[config.mk]
export PLATFORM = asap7
export DESIGN_NAME = half_scale_ctrl_flat
export DESIGN_NICKNAME = d
export VERILOG_FILES = /design/src/rtl/half_scale_if.sv /design/src/rtl/half_scale_ctrl.sv /design/src/flat_wrapper.sv
export SDC_FILE = /design/constraint.sdc
export NUM_CORES = 1
export LEC_CHECK = 0
export CORE_AREA = 1 1 11.6 11.8
export CORNER = TC
export DETAILED_ROUTE_END_ITERATION = 10
export DIE_AREA = 0 0 12.6 12.8
export DONT_BUFFER_PORTS = 1
export PLACE_DENSITY = 0.77
export SLEW_MARGIN = 15
export SYNTH_ARGS = -nofsm -noshare
export SYNTH_HDL_FRONTEND = slang
export SYNTH_SLANG_ARGS = --single-unit
[constraint.sdc]
# times in ps, capacitances in fF
create_clock -name clk -period 410 [get_ports clk]
set_input_delay 0 -clock clk [delete_from_list [all_inputs] [get_ports clk]]
set_output_delay 0 -clock clk [all_outputs]
set_load 2 [all_outputs]
[src/rtl/half_scale_if.sv]
// Bundle between half_scale_ctrl, its NTT-controller start handshake, the coefficient RAM and modular_half.
// The master modport is the sequencer side; the slave modport is the environment side.
interface half_scale_if #(
   parameter int DATA_W = 24,
   parameter int ADDR_W = 8,
   parameter int CNT_W  = 4
);
   logic              start;
   logic              KD_mode;
   logic [CNT_W-1:0]  shift_cnt;
   logic              busy;
   logic              done;
   logic              rd_en;
   logic [ADDR_W-1:0] rd_addr;
   logic [DATA_W-1:0] rd_data;
   logic [DATA_W-1:0] half_x;
   logic              half_mode;
   logic [DATA_W-1:0] half_y;
   logic              wr_en;
   logic [ADDR_W-1:0] wr_addr;
   logic [DATA_W-1:0] wr_data;

   modport master (
      input  start, KD_mode, shift_cnt, rd_data, half_y,
      output busy, done, rd_en, rd_addr, half_x, half_mode, wr_en, wr_addr, wr_data
   );

   modport slave (
      output start, KD_mode, shift_cnt, rd_data, half_y,
      input  busy, done, rd_en, rd_addr, half_x, half_mode, wr_en, wr_addr, wr_data
   );
endinterface

[src/rtl/half_scale_ctrl.sv]
// Sequencer that halves every word of a polynomial s times mod q through one shared modular_half.
// Optional macro HALF_SCALE_PERF_EN adds a perf_cycles output counting busy cycles of the last job.
module half_scale_ctrl #(
   parameter int DATA_W    = 24,
   parameter int ADDR_W    = 8,
   parameter int N_WORDS_K = 128,
   parameter int N_WORDS_D = 256,
   parameter int CNT_W     = 4
) (
   input  logic          clk,
   input  logic          rst,
   half_scale_if.master  bus
`ifdef HALF_SCALE_PERF_EN
   ,
   output logic [31:0]   perf_cycles
`endif
);

   typedef enum logic [2:0] {
      S_IDLE,
      S_READ,
      S_WAIT,
      S_HALVE,
      S_WRITE,
      S_DONE
   } state_t;

   localparam logic [ADDR_W-1:0] LAST_K = ADDR_W'(N_WORDS_K - 1);
   localparam logic [ADDR_W-1:0] LAST_D = ADDR_W'(N_WORDS_D - 1);

   state_t            state_q, state_d;
   logic              mode_q, mode_d;
   logic [CNT_W-1:0]  s_q, s_d;
   logic [CNT_W-1:0]  iter_q, iter_d;
   logic [ADDR_W-1:0] addr_q, addr_d;
   logic [ADDR_W-1:0] rd_addr_q, rd_addr_d;
   logic [ADDR_W-1:0] wr_addr_q, wr_addr_d;
   logic [DATA_W-1:0] acc_q, acc_d;
   logic [DATA_W-1:0] wr_data_q, wr_data_d;
   logic              busy_q, busy_d;
   logic              done_q, done_d;
   logic              rd_en_q, rd_en_d;
   logic              wr_en_q, wr_en_d;
   logic [ADDR_W-1:0] last_addr;
`ifdef HALF_SCALE_PERF_EN
   logic [31:0]       perf_q, perf_d;
`endif

   // Word count is fixed by the mode latched at start, so KD_mode changes mid-job are harmless.
   assign last_addr = mode_q ? LAST_D : LAST_K;

   always_comb begin
      state_d = state_q;
      mode_d  = mode_q;
      s_d     = s_q;
      iter_d  = iter_q;
      addr_d  = addr_q;
      acc_d   = acc_q;

      case (state_q)
         S_IDLE: begin
            if (bus.start) begin
               mode_d  = bus.KD_mode;
               s_d     = bus.shift_cnt;
               addr_d  = '0;
               state_d = S_READ;
            end
         end
         S_READ: begin
            state_d = S_WAIT;
         end
         S_WAIT: begin
            acc_d   = bus.rd_data;
            iter_d  = '0;
            state_d = (s_q != '0) ? S_HALVE : S_WRITE;
         end
         S_HALVE: begin
            acc_d  = bus.half_y;
            iter_d = iter_q + 1'b1;
            if (iter_q == s_q - 1'b1) begin
               state_d = S_WRITE;
            end
         end
         S_WRITE: begin
            if (addr_q == last_addr) begin
               state_d = S_DONE;
            end else begin
               addr_d  = addr_q + 1'b1;
               state_d = S_READ;
            end
         end
         S_DONE: begin
            state_d = S_IDLE;
         end
         default: begin
            state_d = S_IDLE;
         end
      endcase
   end

   // Outputs are registered by decoding the next state, so strobes line up with the state they belong to.
   always_comb begin
      busy_d    = (state_d != S_IDLE);
      done_d    = (state_d == S_DONE);
      rd_en_d   = (state_d == S_READ);
      wr_en_d   = (state_d == S_WRITE);
      rd_addr_d = (state_d == S_READ)  ? addr_d : rd_addr_q;
      wr_addr_d = (state_d == S_WRITE) ? addr_d : wr_addr_q;
      wr_data_d = (state_d == S_WRITE) ? acc_d  : wr_data_q;
   end

`ifdef HALF_SCALE_PERF_EN
   always_comb begin
      perf_d = perf_q;
      if (state_q == S_IDLE && bus.start) begin
         perf_d = '0;
      end else if (busy_q) begin
         perf_d = perf_q + 32'd1;
      end
   end
`endif

   always_ff @(posedge clk) begin
      if (rst) begin
         state_q   <= S_IDLE;
         mode_q    <= 1'b0;
         s_q       <= '0;
         iter_q    <= '0;
         addr_q    <= '0;
         acc_q     <= '0;
         busy_q    <= 1'b0;
         done_q    <= 1'b0;
         rd_en_q   <= 1'b0;
         wr_en_q   <= 1'b0;
         rd_addr_q <= '0;
         wr_addr_q <= '0;
         wr_data_q <= '0;
`ifdef HALF_SCALE_PERF_EN
         perf_q    <= '0;
`endif
      end else begin
         state_q   <= state_d;
         mode_q    <= mode_d;
         s_q       <= s_d;
         iter_q    <= iter_d;
         addr_q    <= addr_d;
         acc_q     <= acc_d;
         busy_q    <= busy_d;
         done_q    <= done_d;
         rd_en_q   <= rd_en_d;
         wr_en_q   <= wr_en_d;
         rd_addr_q <= rd_addr_d;
         wr_addr_q <= wr_addr_d;
         wr_data_q <= wr_data_d;
`ifdef HALF_SCALE_PERF_EN
         perf_q    <= perf_d;
`endif
      end
   end

   assign bus.busy      = busy_q;
   assign bus.done      = done_q;
   assign bus.rd_en     = rd_en_q;
   assign bus.rd_addr   = rd_addr_q;
   assign bus.wr_en     = wr_en_q;
   assign bus.wr_addr   = wr_addr_q;
   assign bus.wr_data   = wr_data_q;
   assign bus.half_x    = acc_q;
   assign bus.half_mode = mode_q;
`ifdef HALF_SCALE_PERF_EN
   assign perf_cycles   = perf_q;
`endif

endmodule

[src/flat_wrapper.sv]
// flat-port wrapper written by rule: the top's interface ports become plain ports
module half_scale_ctrl_flat 
#(
   parameter int DATA_W    = 24,
   parameter int ADDR_W    = 8,
   parameter int N_WORDS_K = 128,
   parameter int N_WORDS_D = 256,
   parameter int CNT_W     = 4
)
  (clk, rst, bus_start, bus_KD_mode, bus_shift_cnt, bus_rd_data, bus_half_y, bus_busy, bus_done, bus_rd_en, bus_rd_addr, bus_half_x, bus_half_mode, bus_wr_en, bus_wr_addr, bus_wr_data);
  half_scale_if #(.DATA_W(DATA_W), .ADDR_W(ADDR_W), .CNT_W(CNT_W)) bus_i ();
  input  logic clk;
  input  logic rst;
  input wire logic [$bits(bus_i.start)-1:0] bus_start;
  input wire logic [$bits(bus_i.KD_mode)-1:0] bus_KD_mode;
  input wire logic [$bits(bus_i.shift_cnt)-1:0] bus_shift_cnt;
  input wire logic [$bits(bus_i.rd_data)-1:0] bus_rd_data;
  input wire logic [$bits(bus_i.half_y)-1:0] bus_half_y;
  output wire logic [$bits(bus_i.busy)-1:0] bus_busy;
  output wire logic [$bits(bus_i.done)-1:0] bus_done;
  output wire logic [$bits(bus_i.rd_en)-1:0] bus_rd_en;
  output wire logic [$bits(bus_i.rd_addr)-1:0] bus_rd_addr;
  output wire logic [$bits(bus_i.half_x)-1:0] bus_half_x;
  output wire logic [$bits(bus_i.half_mode)-1:0] bus_half_mode;
  output wire logic [$bits(bus_i.wr_en)-1:0] bus_wr_en;
  output wire logic [$bits(bus_i.wr_addr)-1:0] bus_wr_addr;
  output wire logic [$bits(bus_i.wr_data)-1:0] bus_wr_data;
  assign bus_i.start = bus_start;
  assign bus_i.KD_mode = bus_KD_mode;
  assign bus_i.shift_cnt = bus_shift_cnt;
  assign bus_i.rd_data = bus_rd_data;
  assign bus_i.half_y = bus_half_y;
  assign bus_busy = bus_i.busy;
  assign bus_done = bus_i.done;
  assign bus_rd_en = bus_i.rd_en;
  assign bus_rd_addr = bus_i.rd_addr;
  assign bus_half_x = bus_i.half_x;
  assign bus_half_mode = bus_i.half_mode;
  assign bus_wr_en = bus_i.wr_en;
  assign bus_wr_addr = bus_i.wr_addr;
  assign bus_wr_data = bus_i.wr_data;
  half_scale_ctrl #(.DATA_W(DATA_W), .ADDR_W(ADDR_W), .N_WORDS_K(N_WORDS_K), .N_WORDS_D(N_WORDS_D), .CNT_W(CNT_W)) u_core (.clk(clk), .rst(rst), .bus(bus_i));
endmodule
==> flow_summary.yaml, run 1 <==
synthesis:
  synth_xor_area_share_pct: 2.22
  ys_seq_area_share_pct: 39.4
  yosys.area_share.simple_pct: 22.7
  synth_common_cells: "DFFHQNx1 (88), INVx1 (85), AO21x1 (81)"
  netlist_area_um2: 65.1
  synth_compound_area_share_pct: 22.6
  yosysMostFrequentCell: "DFFHQNx1"
  ys_warn_count: 1
  yosys_most_used_dff: "DFFHQNx1"
  syn_avg_cell_area_um2: 0.119
  synth_top_area_share_pct: 39.4
  syn-instance-count: 549
  synth-adder-area-share_pct: 0
  ys_types: 34
  yosysTopAreaCell: "DFFHQNx1"
  synth_area_leaders: "DFFHQNx1 (39%), AO21x1 (11%), BUFx2 (6.6%)"
  synth_seq_cells: 88
  postSynth.asyncResetShare_pct: 0
  synth_nets: 605
  synth_comb_area_leader: "simple AND/OR/NAND/NOR gates"
setup_path:
  crit_path_top_delay_cell: "DFFHQNx1"
  end_kind: "flip-flop"
  cp.required_ps: 470
  critPathArrivalTime_ps: 418
  startpoint_type: "flip-flop"
  crit_fanout: 32
  path_cells: "INVx1 > AND3x1 > AO32x1 > AO22x1 > NAND2x2 > OA21x2"
  slowest_delay_ps: 96
  cp_top_family: "compound AO/OA/AOI/OAI gates"
  crit_type: "flip-flop to flip-flop"
  path_buf_inv: 1
global_route:
  m4_usage_pct: 3.76
  groute.usage.overall_pct: 10.3
  grt_pass1_wl_um: 2170
  grt_pass1_vias: 4577
  grt_use_m2_pct: 22.0
  grt_max_degree: 45
  grt_use_m3_pct: 21.2
  grt_overflow: 0
  grt.busiest_layer: "M2"
sta:
  finalCriticalPeriod_ps: 358
  fmax_mhz: 2790
  hold_viol: 0
  rsz0062_at_grt: "false"
  setup_violations: 0
  fin_crit_sh_pct: 87.4
  finalMaxSlewViolations: 0
  worstMarginPinSlew_ps: 137
  fin_skew_ps: 8.18
  totalNegativeSetupSlack_ps: 0
  slew_headroom_pct: 57.1
detailed_routing:
  wirelength_m2_um: 489
  wl_m4_um: 154
  drc: 0
  routed_wirelength_um: 1400
  detail-route-antenna-nets: 0
  wire_per_inst_um: 2.03
  via_count: 4853
  wl_m3_um: 679
  avgViaCountPerCell: 7.03
  drtPass1Iterations: 3
  initialDrtViolationCount: 111
die:
  fp-row-count: 39
  io_pins: 125
  initial_core_util_pct: 58.7
  die_area_um2: 161
  die_y_um: 12.8
  coreArea_um2: 111
  die_w_um: 12.6
cts:
  cts_root_buffer: "BUFx2"
  cts_buffer_depth: 2
  htree_levels: 3
  clk_latency_ps: 72
  path_clk_slew_ps: 49
  cts_sinks: 88
  cts_tree: "built"
  cts_buffers: 9
layout:
  drive_above_1_share_pct: 38.2
  fillers: 575
  layout.nets: 663
  design_area_um2: 73.6
  areaGrowthSynthToFinish_pct: 13.0
  seqCellArea_um2: 25.7
  diodes: 0
  multi_input_comb_area_um2: 30.9
  fin_cells: 690
flow_run:
  cap_violations: 0
place:
  placed_area_um2: 63.5
  dp.cells: 573
  gp_congestion: 0.540
  portBuffers: 0
  hpwl_um: 909
worst_hold_path:
  hp-class: "input pin to flip-flop"
pwr:
  p_per_area_nw_per_um2: 8530
  leakagePower_nw: 67.0
  ir_drop_v: 0.00478
outcome:
  status: "completed"
-- cell families after synthesis --
family,count (synthesis)
AOI/OAI and AO/OA,142
DFF,88
and+or+nand+nor,161
xor gates and xnor gates,9
buffers and inverters,149
-- worst min-delay path, delay by kind of cell --
family	cells	cell delay, ps
AO/OA/AOI/OAI	2	47
buffers and inverters	2	36
AND/OR/NAND/NOR	1	16
-- area by class of cell --
cell class,instances,share of cell area [%]
Clock buffer,12,2.24
Clock inverter,4,0.912
Inverter,85,5.05
Multi-Input combinational cell,312,42.0
Sequential cell,88,34.9
Tap cell,78,3.09
Timing Repair Buffer,111,11.8
-- stage by stage --
stage          hold slack [ps]  total power, mW  util [%]  setup WS, ps
4_1_cts                   1.21            0.624      65.4          54.1
6_report                  6.10            0.628      66.4          51.5
2_1_floorplan             19.4            0.426         -          96.0
3_5_place_dp              1.43            0.426      57.3          58.4
5_1_grt                   1.04            0.644      66.4          36.8
3_3_place_gp              2.07            0.424      57.3          66.0
-- placed cells by master, fill, tap and decap left out, types with 2 or more instances in the layout --
cell        n
BUFx2     108
DFFHQNx1   88
INVx1      85
AO21x1     81
AND2x2     43
NOR2x1     40
AND3x1     40
OA211x2    36
NAND2x1    10
BUFx3       9
AOI211x1    8
OR2x2       6
OR4x1       6
XNOR2x2     5
OA21x2      5
XOR2x2      4
AND4x1      3
OR3x1       3
AO22x1      3
AND5x1      2
AND4x2      2
AOI21x1     2
AO21x2      2
AO221x1     2
INVx5       2
BUFx24      2
-- routing by layer --
metal | vias to the layer above | part of all wire [%]
M5 | 0 | 5.4
M7 | - | 0
M2 | 2520 | 35
M6 | 0 | 0
M1 | 1890 | -
M3 | 358 | 49
M4 | 85 | 11
-- where the power goes --
part / switching [mW] / internal (mW) / leakage (nW)
combinational: 0.0803 / 0.0786 / 44.7
clock: 0.0981 / 0.0821 / 2.77
sequential: 0.00930 / 0.279 / 19.5
total: 0.188 / 0.440 / 67.0
-- state kept, by name (all words and copies together), names as in the netlist --
name	cells
u_core.addr_q	8
u_core.bus.busy	1
u_core.bus.done	1
u_core.bus.half_mode	1
u_core.bus.half_x	24
u_core.bus.rd_addr	8
u_core.bus.rd_en	1
u_core.bus.wr_addr	8
u_core.bus.wr_data	24
u_core.bus.wr_en	1
u_core.iter_q	4
u_core.s_q	4
u_core.state_q	3
-- repair_timing --
item                                   in CTS  in global routing
resized for setup                           0                  0
endpoints found under the hold margin      80                 22
hold buffers                               92                  7
setup buffers                               0                  0
-- final timing paths --
check	from	end	slack, ps	cells past startpoint
min	bus_rd_data[17]	u_core.bus.half_x[17]	6	5
min reg2reg	u_core.bus.wr_addr[6]	u_core.bus.wr_addr[6]	58	1
max reg2reg	u_core.state_q[2]	u_core.bus.wr_addr[0]	52	6
max	u_core.state_q[2]	u_core.bus.wr_addr[0]	52	6
(Power assumes the default switching activity.)
==> inputs of run 2 (changes only) <==
CTS_BUF_LIST = BUFx8_ASAP7_75t_R   (was default)
==> flow_summary.yaml, run 2 (synthesis results as in run 1) <==
outcome:
  status: "completed"
worst_hold_path:
  hold_depth: 4
  worstHoldStart: "rst"
  hp-class: "input pin to flip-flop"
  min_to: "u_core.bus.wr_data[21]"
pwr:
  ir_drop_v: 0.00476
  leakagePower_nw: 64.0
  clock_power_share_pct: 30.4
  p_sw_share_pct: 29.5
  intPower_mw: 0.445
  power.switching_mw: 0.186
  p_per_area_nw_per_um2: 8840
  p_comb_share_pct: 23.5
  sequentialPowerShare_pct: 46.1
detailed_routing:
  drc: 0
  detail-route-antenna-nets: 0
  wire_per_inst_um: 2.07
  drtPass1Iterations: 4
  via_count: 4698
  routed_wirelength_um: 1350
  avgViaCountPerCell: 7.18
  initialDrtViolationCount: 109
setup_path:
  cp_top_family: "compound AO/OA/AOI/OAI gates"
  crit_path_top_delay_cell: "DFFHQNx1"
  path_cells: "INVx1 > AND3x1 > AO32x1 > AO22x1 > NAND2x2 > OA21x2"
  startpoint_type: "flip-flop"
  path_buf_inv: 1
  r2r-start: "u_core.state_q[2]"
  slowest_delay_ps: 88
  end_kind: "flip-flop"
  worstRegToRegCells: 6
  crit_type: "flip-flop to flip-flop"
  r2r_end: "u_core.bus.wr_addr[0]"
  crit_fanout: 32
  r2r_slack_ps: 58
  critPathArrivalTime_ps: 394
  cp.required_ps: 452
cts:
  cts_buffers: 9
  path_clk_slew_ps: 19
  cts_tree: "built"
  cts_setup_buffers: 0
  cts_buffer_depth: 2
  clk_latency_ps: 56
  cts_sinks: 88
  htree_levels: 3
  ctsResizeCount: 0
  cts_root_buffer: "BUFx8"
global_route:
  grt_overflow: 0
  grt_max_degree: 44
  grt_pass1_wl_um: 2100
  grt_pass1_vias: 4472
  groute.usage.overall_pct: 10.1
layout:
  diodes: 0
  drive_above_1_share_pct: 34.4
  layout.nets: 627
  final_common_cell: "DFFHQNx1"
  layout_common_cells: "DFFHQNx1 (88), INVx1 (85), AO21x1 (81), BUFx2 (63), AND2x2 (43)"
  fin_cells: 654
  areaGrowthSynthToFinish_pct: 9.59
die:
  io_pins: 125
  fp-row-count: 39
  initial_core_util_pct: 58.7
  die_w_um: 12.6
  die_y_um: 12.8
  die_area_um2: 161
  coreArea_um2: 111
flow_run:
  cap_violations: 0
sta:
  hold_viol: 0
  rsz0062_at_grt: "false"
  timing.hold.ws_ps: 3.09
  finalMaxSlewViolations: 0
  finalCriticalPeriod_ps: 352
  fmax_mhz: 2840
  worstMarginPinSlew_ps: 137
  fin_skew_ps: 4.96
  totalNegativeSetupSlack_ps: 0
  setup_violations: 0
  slew_headroom_pct: 57.3
  fin_crit_sh_pct: 85.8
place:
  dp.cells: 573
  hpwl_um: 909
  portBuffers: 0
  gp_congestion: 0.540
[run 2: routing by layer]
metal  vias to the layer above  wire [um]  global-route usage [%]
M6                           0          0                       0
M1                        1818          -                       -
M3                         355        644                    20.2
M2                        2430        466                    21.2
M5                           2         75                    4.15
M7                           -          0                       0
M4                          93        165                    3.69
[run 2: how the worst max path moves through the flow]
stage	start	to	slack, ps	depth (start not counted)
2_1_floorplan	u_core.addr_q[3]	u_core.bus.wr_addr[0]	96	9
3_3_place_gp	u_core.state_q[2]	u_core.bus.wr_addr[0]	66	6
3_5_place_dp	u_core.state_q[2]	u_core.bus.wr_addr[0]	58	6
4_1_cts	u_core.state_q[2]	u_core.bus.wr_addr[0]	61	6
5_1_grt	u_core.state_q[2]	u_core.bus.wr_addr[0]	46	6
6_report	u_core.state_q[2]	u_core.bus.wr_addr[0]	58	6
[run 2: layout make-up]
class                   count  area, um^2
clock inverters             6       0.846
repair buffers             75        6.17
fillers                   573        39.5
well taps                  78        2.27
inverters                  85        3.72
multi-input cells         312        30.9
flip-flops and latches     88        25.7
clock buffers              10        1.75
[run 2: timing repair]
item	4_1_cts	5_1_grt
setup endpoints to repair	0	0
endpoints found under the hold margin	73	16
hold buffers	61	2
[run 2: power groups by stage]
stage / sequential, mW / clock [mW] / combinational, mW
4_1_cts: 0.291 / 0.194 / 0.145
5_1_grt: 0.291 / 0.201 / 0.155
6_report: 0.291 / 0.192 / 0.148
3_5_place_dp: 0.301 / 0 / 0.125
3_3_place_gp: 0.300 / 0 / 0.124
2_1_floorplan: 0.299 / 0 / 0.127
[run 2: worst reg2reg max path, stage by stage, from the launching register on]
cell and delay [ps]:
DFFHQNx1 88, INVx1 39, AND3x1 25, AO32x1 34, AO22x1 42, NAND2x2 65
OA21x2 48
[run 2: per-stage QoR]
stage | power (mW) | worst slack [ps] | util (%) | cell area [um^2]
6_report | 0.630 | 58.4 | 64.3 | 71.3
5_1_grt | 0.647 | 46.1 | 64.3 | 71.3
4_1_cts | 0.629 | 60.8 | 63.6 | 70.6
3_5_place_dp | 0.426 | 58.4 | 57.3 | 63.5
3_3_place_gp | 0.424 | 66.0 | 57.3 | 63.5
2_1_floorplan | 0.426 | 96.0 | - | 65.1
